`src/rtl/mem_req_arbiter.sv`:
```
// mem_req_arbiter: merges instruction-fetch and data-memory requests onto the
// single-outstanding read/write bridge interface and routes the responses back.
// Data accesses are flagged no_icache so they bypass the bridge's line buffer.
// All outputs come straight from registers.
module mem_req_arbiter #(
  parameter int ADDR_WIDTH = 64,
  parameter int DATA_WIDTH = 64,
  parameter int MASK_WIDTH = DATA_WIDTH / 8
) (
  input  logic                  clk,
  input  logic                  rst,
  input  logic                  if_req_i,
  input  logic [ADDR_WIDTH-1:0] if_addr_i,
  input  logic                  if_kill_i,
  output logic                  if_ack_o,
  output logic [DATA_WIDTH-1:0] if_rdata_o,
  input  logic                  mem_req_i,
  input  logic                  mem_we_i,
  input  logic [ADDR_WIDTH-1:0] mem_addr_i,
  input  logic [DATA_WIDTH-1:0] mem_wdata_i,
  input  logic [MASK_WIDTH-1:0] mem_wmask_i,
  output logic                  mem_ack_o,
  output logic [DATA_WIDTH-1:0] mem_rdata_o,
  output logic                  r_ena_o,
  output logic                  w_ena_o,
  output logic [ADDR_WIDTH-1:0] addr_o,
  output logic [DATA_WIDTH-1:0] w_data_o,
  output logic [MASK_WIDTH-1:0] w_mask_o,
  output logic                  no_icache_o,
  input  logic                  r_ready_i,
  input  logic [DATA_WIDTH-1:0] r_data_i,
  input  logic                  w_ready_i
);

  typedef enum logic [2:0] {
    S_IDLE        = 3'd0,
    S_IF_WAIT     = 3'd1,
    S_MEM_RD_WAIT = 3'd2,
    S_MEM_WR_WAIT = 3'd3,
    S_DONE        = 3'd4
  } state_t;

  state_t                r_state;
  state_t                w_state_nxt;
  logic                  r_kill_pend;
  logic                  w_kill_pend_nxt;

  logic                  r_if_ack;
  logic [DATA_WIDTH-1:0] r_if_rdata;
  logic                  r_mem_ack;
  logic [DATA_WIDTH-1:0] r_mem_rdata;
  logic                  r_r_ena;
  logic                  r_w_ena;
  logic [ADDR_WIDTH-1:0] r_addr;
  logic [DATA_WIDTH-1:0] r_wdata;
  logic [MASK_WIDTH-1:0] r_wmask;
  logic                  r_no_icache;

  logic                  w_if_ack;
  logic [DATA_WIDTH-1:0] w_if_rdata;
  logic                  w_mem_ack;
  logic [DATA_WIDTH-1:0] w_mem_rdata;
  logic                  w_r_ena;
  logic                  w_w_ena;
  logic [ADDR_WIDTH-1:0] w_addr;
  logic [DATA_WIDTH-1:0] w_wdata;
  logic [MASK_WIDTH-1:0] w_wmask;
  logic                  w_no_icache;

  assign if_ack_o    = r_if_ack;
  assign if_rdata_o  = r_if_rdata;
  assign mem_ack_o   = r_mem_ack;
  assign mem_rdata_o = r_mem_rdata;
  assign r_ena_o     = r_r_ena;
  assign w_ena_o     = r_w_ena;
  assign addr_o      = r_addr;
  assign w_data_o    = r_wdata;
  assign w_mask_o    = r_wmask;
  assign no_icache_o = r_no_icache;

  // State register plus registered outputs; synchronous active-low reset.
  always_ff @(posedge clk) begin
    if (!rst) begin
      r_state     <= S_IDLE;
      r_kill_pend <= 1'b0;
      r_if_ack    <= 1'b0;
      r_if_rdata  <= {DATA_WIDTH{1'b0}};
      r_mem_ack   <= 1'b0;
      r_mem_rdata <= {DATA_WIDTH{1'b0}};
      r_r_ena     <= 1'b0;
      r_w_ena     <= 1'b0;
      r_addr      <= {ADDR_WIDTH{1'b0}};
      r_wdata     <= {DATA_WIDTH{1'b0}};
      r_wmask     <= {MASK_WIDTH{1'b0}};
      r_no_icache <= 1'b0;
    end else begin
      r_state     <= w_state_nxt;
      r_kill_pend <= w_kill_pend_nxt;
      r_if_ack    <= w_if_ack;
      r_if_rdata  <= w_if_rdata;
      r_mem_ack   <= w_mem_ack;
      r_mem_rdata <= w_mem_rdata;
      r_r_ena     <= w_r_ena;
      r_w_ena     <= w_w_ena;
      r_addr      <= w_addr;
      r_wdata     <= w_wdata;
      r_wmask     <= w_wmask;
      r_no_icache <= w_no_icache;
    end
  end

  // Next-state and next-output logic: grant in IDLE, await bridge response in WAIT.
  always_comb begin
    w_state_nxt     = r_state;
    w_kill_pend_nxt = r_kill_pend;
    w_if_ack        = 1'b0;
    w_mem_ack       = 1'b0;
    w_r_ena         = 1'b0;
    w_w_ena         = 1'b0;
    w_if_rdata      = r_if_rdata;
    w_mem_rdata     = r_mem_rdata;
    w_addr          = r_addr;
    w_wdata         = r_wdata;
    w_wmask         = r_wmask;
    w_no_icache     = r_no_icache;

    case (r_state)
      S_IDLE: begin
        // Data access wins: it belongs to an older instruction than the fetch.
        if (mem_req_i) begin
          w_addr      = mem_addr_i;
          w_wdata     = mem_wdata_i;
          w_wmask     = mem_wmask_i;
          w_no_icache = 1'b1;
          if (mem_we_i) begin
            w_w_ena     = 1'b1;
            w_state_nxt = S_MEM_WR_WAIT;
          end else begin
            w_r_ena     = 1'b1;
            w_state_nxt = S_MEM_RD_WAIT;
          end
        end else if (if_req_i && !if_kill_i) begin
          w_addr          = if_addr_i;
          w_wdata         = {DATA_WIDTH{1'b0}};
          w_wmask         = {MASK_WIDTH{1'b0}};
          w_no_icache     = 1'b0;
          w_r_ena         = 1'b1;
          w_kill_pend_nxt = 1'b0;
          w_state_nxt     = S_IF_WAIT;
        end else begin
          w_state_nxt = S_IDLE;
        end
      end
      S_IF_WAIT: begin
        if (r_ready_i) begin
          // A flushed fetch still has to drain its bridge response, but silently.
          w_state_nxt     = S_DONE;
          w_kill_pend_nxt = 1'b0;
          if (!(r_kill_pend || if_kill_i)) begin
            w_if_ack   = 1'b1;
            w_if_rdata = r_data_i;
          end else begin
            w_if_ack = 1'b0;
          end
        end else if (if_kill_i) begin
          w_kill_pend_nxt = 1'b1;
        end else begin
          w_kill_pend_nxt = r_kill_pend;
        end
      end
      S_MEM_RD_WAIT: begin
        if (r_ready_i) begin
          w_mem_ack   = 1'b1;
          w_mem_rdata = r_data_i;
          w_state_nxt = S_DONE;
        end else begin
          w_state_nxt = S_MEM_RD_WAIT;
        end
      end
      S_MEM_WR_WAIT: begin
        if (w_ready_i) begin
          w_mem_ack   = 1'b1;
          w_state_nxt = S_DONE;
        end else begin
          w_state_nxt = S_MEM_WR_WAIT;
        end
      end
      S_DONE: begin
        // One-cycle bubble so the acked client can drop its request first.
        w_state_nxt = S_IDLE;
      end
      default: begin
        w_state_nxt     = S_IDLE;
        w_kill_pend_nxt = 1'b0;
      end
    endcase
  end

endmodule

```
`config.mk`:
```
export PLATFORM = ihp-sg13g2
export DESIGN_NAME = mem_req_arbiter
export DESIGN_NICKNAME = d
export VERILOG_FILES = /design/src/rtl/mem_req_arbiter.sv
export SDC_FILE = /design/constraint.sdc
export NUM_CORES = 1
export LEC_CHECK = 0
export BUFFER_PORTS_ARGS = -buffer_cell sg13g2_buf_2
export CAP_MARGIN = 10
export CORE_UTILIZATION = 46
export CTS_CLUSTER_DIAMETER = 100
export DETAILED_ROUTE_END_ITERATION = 8
export HOLD_SLACK_MARGIN = 0.05
export PLACE_DENSITY = 0.8
export SETUP_SLACK_MARGIN = 0.3
export SLEW_MARGIN = 20
export SYNTH_ARGS = -nofsm -noshare
export SYNTH_HDL_FRONTEND = slang
export SYNTH_SLANG_ARGS = --single-unit
```
`constraint.sdc`:
```
create_clock -name clk -period 2.5 [get_ports clk]
set_input_delay 0.5 -clock clk [delete_from_list [all_inputs] [get_ports clk]]
set_output_delay 0.5 -clock clk [all_outputs]
set_load 0.01 [all_outputs]
```
==> run metrics, run 1 <==
sequential cell area fraction in the yosys report=54.0%; Via density=5.52; Cell Rows=61; post-synthesis xor/xnor area fraction=0%; post-synthesis instance total=1,381; n_diodes=0; Pwr Total=11,700 uW; filler-free cell count of the finished design=2,308; FF+latch count, synth=273; final slew viol count=0; pre-CTS WS=0.541 ns; maximum operating frequency=589 MHz; final core utilization=63.1%; Relative slew margins=86.7%; vias=12,700; n_taps=0; post-synthesis compound-gate area fraction=10.2%; Power Dens Cells=348 nW/um^2; clk_skew=0.00936 ns; CTS tree=built; global-route wire length before repair=96,000 microns; Hold Vio Cnt, Final=0; post-synth top area cell=dfrbpq_1; Hold Crit Class=flip-flop to flip-flop; Max IR drop VDD=18.0 mV; largest net degree at the start of global routing=9; minimum clock period after layout=1.70 ns; DRT Wirelength=65,000 microns; vias in the first global route=13,000; post-synth top area share=54.0%; path depth of the worst reg2reg path=7; Placer Congestion=0.636; die outline width=267 microns; chip height=267 microns; gr usage total=11.5%; Total Nets Final=2,575; Num Clock Sinks=273; CTS resizes=0; Worst setup SP type=input pin; area of the multi-input gates=9790 sq um; Filler cells=2,700; Final WS setup=0.803 ns; RSZ-0062 raised after global routing=false; Post-Place Cells=2,257; max-cap viol count=0; # hold bufs at CTS=0; 1st-iter DRT viols=704; Final HPWL DP=54,200 microns; post-CTS setup buffers=0; status=complete, no violations; register area=13,400 sq um; P&R area growth vs syn=35.9%; CORE AREA=53,300 sq um; First-pass DRT Iterations=7; Crit Path Category=input pin to flip-flop; Die ar.=71,300 sq um; Yosys Warn Count=1; hold path depth=2; Fin Setup TNS=0 ns; cts bufs inserted=44; CTS Buffer Depth=3; Crit. End Element=flip-flop; layout cell share with drive strength beyond 1=26.0%; critical path arrival=1.87 ns; Worst-Skew Late Latency=0.30 ns; # setup viols final=0; antenna violations before repair=0; Root Buffer=buf_8; simple-gate portion of the synthesized area=19.9%; CTS clk-pin slew, worst paths=0.03 ns; post-synthesis mux area share=9.52%; Tcrit/Tclk final=67.9%; largest family of logic cells by synthesized area=simple AND/OR/NAND/NOR gates; final antenna-violating net count=0; crit-path max FO=8; post-synth cell types=25; max-fanout violation count=0; Leak=1.46 uW; Post-synth top cells=dfrbpq_1 (273), and2_1 (194), o21ai_1 (141), nand2_1 (139), a21oi_1 (131); Ports=541; Initial Utilization=46.4%; total grt overflow=0; worst path required time=2.67 ns; top post-synthesis cells by area=dfrbpq_1 (54%), mux2_1 (9.5%), and2_1 (7.1%), o21ai_1 (5.2%), a21oi_1 (4.8%); Worst-Margin Slew=0.333 ns; I/O Buffers=540; H-tree depth=3; cell with the most instances after synthesis=dfrbpq_1; DRC errors left=0; DR WL/cell=28.2 microns; commonest register cell after synthesis=dfrbpq_1; cell area after synthesis=24,800 sq um; Avg Cell Area, Syn=17.9 sq um
## state kept, by name, summed over array words and instances (netlist names)
register,cells
w_mask_o,8
if_ack_o,1
w_data_o,64
addr_o,64
r_ena_o,1
if_rdata_o,64
r_kill_pend,1
mem_ack_o,1
w_ena_o,1
r_state,3
no_icache_o,1
mem_rdata_o,64
## path summary, 6_finish.rpt
check	startpoint	endpoint	slack, ns
setup reg to reg	r_state[1]	w_data_o[45]	0.85
hold reg to reg	w_data_o[4]	w_data_o[4]	0.29
hold / removal	w_data_o[4]	w_data_o[4]	0.29
setup / recovery	mem_req_i	w_data_o[45]	0.80
## final cells by class
cell class	count	area share, %
sequential	273	39.7
multi-input combinational	961	29.1
timing repair buffer	744	19.0
clock buffer	50	6.16
tie	273	5.89
inverter	6	0.0970
clock inverter	1	0.0162
## layout by cell type, fill, tap and decap left out, types with 41 or more instances in the layout
| cell | count |
|---|---|
| tiehi | 273 |
| buf_2 | 549 |
| mux2_1 | 130 |
| nand2_1 | 139 |
| o21ai_1 | 141 |
| and2_1 | 194 |
| buf_1 | 195 |
| nand3_1 | 65 |
| a21oi_1 | 131 |
| nand2b_1 | 69 |
| buf_16 | 41 |
| dfrbpq_1 | 273 |
| nand4_1 | 73 |
## per-layer routing
metal	global-route usage, %	vias up	routed length (microns)
Metal5	0	-	0
Metal4	0.138	0	2810
Metal1	-	6524	-
Metal3	18.5	389	29200
Metal2	28.4	5819	33000
## per-stage QoR
stage,cell area [sq um],hold slack [ns]
finish,33700,0.291
detailed placement,31600,0.285
floorplan,26700,0.279
global route,33700,0.305
CTS,33700,0.292
global placement,31600,0.282
## logic make-up (layout without fill, tap and decap cells)
family,after synthesis,in the layout
AND/OR/NAND/NOR,555,555
AO/OA/AOI/OAI,276,276
flip-flops,273,273
buffers and inverters,146,801
multiplexers,130,130
other,1,273
## worst max-delay path, stage by stage
cell	delay, ns
buf_2	0.08
buf_1	0.16
buf_1	0.19
buf_1	0.17
buf_1	0.16
buf_1	0.17
buf_1	0.20
nand4_1	0.16
o21ai_1	0.07
## where the power goes
| part | internal, uW | switching (uW) | total, uW |
|---|---|---|---|
| Combinational | 606 | 751 | 1360 |
| Clock | 2640 | 1310 | 3950 |
| Sequential | 6310 | 112 | 6420 |
| Total | 9550 | 2180 | 11700 |
(Power assumes the default switching activity.)
==> inputs of run 2 (changes only) <==
ABC_AREA = 1   (was default)
PLACE_DENSITY = 0.82   (was 0.8)
clock period = 1.67 ns   (was 2.5 ns; I/O delays follow)
==> run 2 against run 1 <==
Compared with the run above:
- sequential power increased by 54%
- first-iteration DRC count decreased by 2.7%
- routed wire length decreased by 8.0%
- register-to-register slack got worse by 0.44 ns
- synthesized area decreased by 11%
- design area decreased by 7.4%
- worst hold slack got worse by 0.069 ns
- critical endpoint is now mem_rdata_o[35]
==> run metrics, run 2 <==
Filler cells=2,230 (was 2,700); Relative slew margins=91.0% (was 86.7%); Hold Vio Cnt, Final=0 (unchanged); total grt overflow=0 (unchanged); 1st-iter DRT viols=685 (was 704); antenna violations before repair=0 (unchanged); Leak=1.23 uW (was 1.46 uW); Critical Path Sink=mem_rdata_o[35] (was w_data_o[45]); Worst-Skew Late Latency=0.30 ns (about the same); Worst setup SP type=flip-flop (was input pin); commonest register cell after synthesis=dfrbpq_1 (unchanged); cell with the most instances after synthesis=dfrbpq_1 (unchanged); First-pass DRT Iterations=5 (was 7); # hold bufs at CTS=0 (unchanged); clk_skew=0.00765 ns (was 0.00936 ns); r2r endpoint=mem_rdata_o[35] (was w_data_o[45]); CTS Buffer Depth=3 (unchanged); register area=13,400 sq um (unchanged); n_taps=0 (unchanged); Fin Setup TNS=0 ns (unchanged); maximum operating frequency=797 MHz; Placer Congestion=0.652 (was 0.636); most frequent cells in the layout=buf_2 (560), dfrbpq_1 (273), tiehi (273) (was buf_2 (549), dfrbpq_1 (273), tiehi (273)); CTS clk-pin slew, worst paths=0.03 ns (about the same); Total Nets Final=2,414 (was 2,575); origin of the critical flop-to-flop path=r_state[1] (unchanged); Crit. End Element=flip-flop (unchanged); placed cell area=29,000 sq um (was 31,600 sq um); post-synth top area share=60.5% (was 54.0%); FF+latch count, synth=273 (unchanged); die outline width=254 microns (was 267 microns); sequential cell area fraction in the yosys report=60.5% (was 54.0%); Max IR drop VDD=12.1 mV (was 18.0 mV); worst path required time=1.84 ns (was 2.67 ns); post-synthesis instance total=1,208 (was 1,381); Initial Utilization=46.9% (was 46.4%); critical path arrival=1.42 ns (was 1.87 ns); Yosys Warn Count=1 (unchanged); cell area after synthesis=22,100 sq um (was 24,800 sq um); Root Buffer=buf_8 (unchanged); Num Clock Sinks=273 (unchanged); Crit Path Category=flip-flop to flip-flop (was input pin to flip-flop); post-synth top area cell=dfrbpq_1 (unchanged); global-route wire length before repair=86,900 microns (was 96,000 microns); path depth of the worst reg2reg path=8 (was 7); H-tree depth=3 (unchanged); max-fanout violation count=0 (unchanged); chip height=254 microns (was 267 microns); Crit. Startpoint=r_state[1] (was mem_req_i); final antenna-violating net count=0 (unchanged); RSZ-0062 raised after global routing=false (unchanged); Final HPWL DP=49,400 microns (was 54,200 microns); max-cap viol count=0 (unchanged); DRT Wirelength=59,800 microns (was 65,000 microns); Most Frequent Cell on Critical Path=buf_1 (unchanged); R2R setup slack=0.41 ns (was 0.85 ns); CTS tree=built (unchanged); # setup viols final=0 (unchanged); Ports=541 (unchanged); DR WL/cell=27.8 microns (was 28.2 microns); I/O Buffers=540 (unchanged); largest net degree at the start of global routing=9 (unchanged); area of the multi-input gates=6330 sq um (was 9790 sq um); Via density=5.27 (was 5.52); vias in the first global route=11,700 (was 13,000); Worst-Margin Slew=0.225 ns (was 0.333 ns); Die ar.=64,700 sq um (was 71,300 sq um); P&R area growth vs syn=40.8% (was 35.9%); Tcrit/Tclk final=75.2%; vias=11,300 (was 12,700); top post-synthesis cells by area=dfrbpq_1 (60%), a21oi_1 (8.0%), o21ai_1 (8.0%), mux2_1 (5.3%), inv_1 (5.0%) (was dfrbpq_1 (54%), mux2_1 (9.5%), and2_1 (7.1%), o21ai_1 (5.2%), a21oi_1 (4.8%)); minimum clock period after layout=1.26 ns; status=complete, no violations (unchanged); cts bufs inserted=44 (unchanged); n_diodes=0 (unchanged); crit-path cells=inv_1 -> nor3_2 -> nand2_2 -> buf_2 -> buf_1 -> buf_1 -> o21ai_1 -> a21oi_1 (was buf_2 -> buf_1 -> buf_1 -> buf_1 -> buf_1 -> buf_1 -> buf_1 -> nand4_1 -> o21ai_1); Cell Rows=57 (was 61); final core utilization=66.1% (was 63.1%); slowest stage delay, CP=0.21 ns (was 0.20 ns); commonest non-fill, non-tap cell in the layout=buf_2 (unchanged); crit-path max FO=8 (unchanged); DRC errors left=0 (unchanged); Post-synth top cells=dfrbpq_1 (273), inv_1 (203), a21oi_1 (196), o21ai_1 (194), nor2_1 (84) (was dfrbpq_1 (273), and2_1 (194), o21ai_1 (141), nand2_1 (139), a21oi_1 (131)); Hold Crit Class=input pin to flip-flop (was flip-flop to flip-flop); Avg Cell Area, Syn=18.3 sq um (was 17.9 sq um); layout cell share with drive strength beyond 1=29.2% (was 26.0%); Final Instance Area=31,100 sq um (was 33,700 sq um); gr usage total=11.7% (was 11.5%); Crit-path slowest cell=dfrbpq_1 (was buf_1); WHS=0.222 ns (was 0.291 ns); post-synth cell types=25 (unchanged); final slew viol count=0 (unchanged); CORE AREA=47,200 sq um (was 53,300 sq um); Power Dens Cells=574 nW/um^2 (was 348 nW/um^2)
[run 2: cell type report]
type | count | area share, %
clock buffer | 50 | 6.65
clock inverter | 1 | 0.0175
inverter | 204 | 3.57
multi-input combinational | 634 | 20.3
sequential | 273 | 42.9
tie | 273 | 6.36
timing repair buffer | 712 | 20.2
[run 2: per-stage QoR]
stage / instances / total power [uW] / worst slack [ns]
floorplan: 1480 / 11100 / 0.661
global placement: 2092 / 11900 / 0.204
detailed placement: 2093 / 12000 / 0.162
CTS: 2144 / 17900 / 0.389
global route: 2147 / 18400 / 0.311
finish: 2147 / 17900 / 0.415
[run 2: worst min-delay path by stage]
stage	start	endpoint	slack [ns]	cells after the start
2_1_floorplan	if_rdata_o[28]	if_rdata_o[28]	0.29	2
3_3_place_gp	if_rdata_o[34]	if_rdata_o[34]	0.27	2
3_5_place_dp	addr_o[47]	addr_o[47]	0.28	2
4_1_cts	mem_wdata_i[44]	w_data_o[44]	0.20	3
5_1_grt	mem_wdata_i[20]	w_data_o[20]	0.20	3
6_report	mem_we_i	w_ena_o	0.22	2
[run 2: critical path, delay by kind of cell, from the launching register on]
family | cells | cell delay (ns)
DFF | 1 | 0.21
AOI/OAI and AO/OA | 2 | 0.17
buffers and inverters | 4 | 0.50
and+or+nand+nor | 2 | 0.25
[run 2: report_power, final]
part | internal, uW | switching, uW
logic | 907 | 1230
registers | 9640 | 214
clock network | 3950 | 1940
total | 14500 | 3390
[run 2: logic make-up (layout without fill, tap and decap cells)]
kind of cell,after synthesis,after routing,share of synthesized area [%]
AO/OA/AOI/OAI,462,462,19.5
buffers and inverters,300,967,10.9
flip-flops,273,273,60.5
multiplexers,64,64,5.25
other,1,273,0.0328
AND/OR/NAND/NOR,108,108,3.82
[run 2: routing by layer]
layer | global-route usage (%) | vias to the layer above | wire [microns]
Metal5 | 0 | - | 8
Metal4 | 0.241 | 2 | 1520
Metal3 | 20.0 | 258 | 28800
Metal2 | 27.1 | 5200 | 29400
Metal1 | - | 5844 | -
[run 2: repair_timing]
action,in CTS,in global routing
resized for setup,0,1
setup buffers,0,3
setup endpoints to repair,0,5
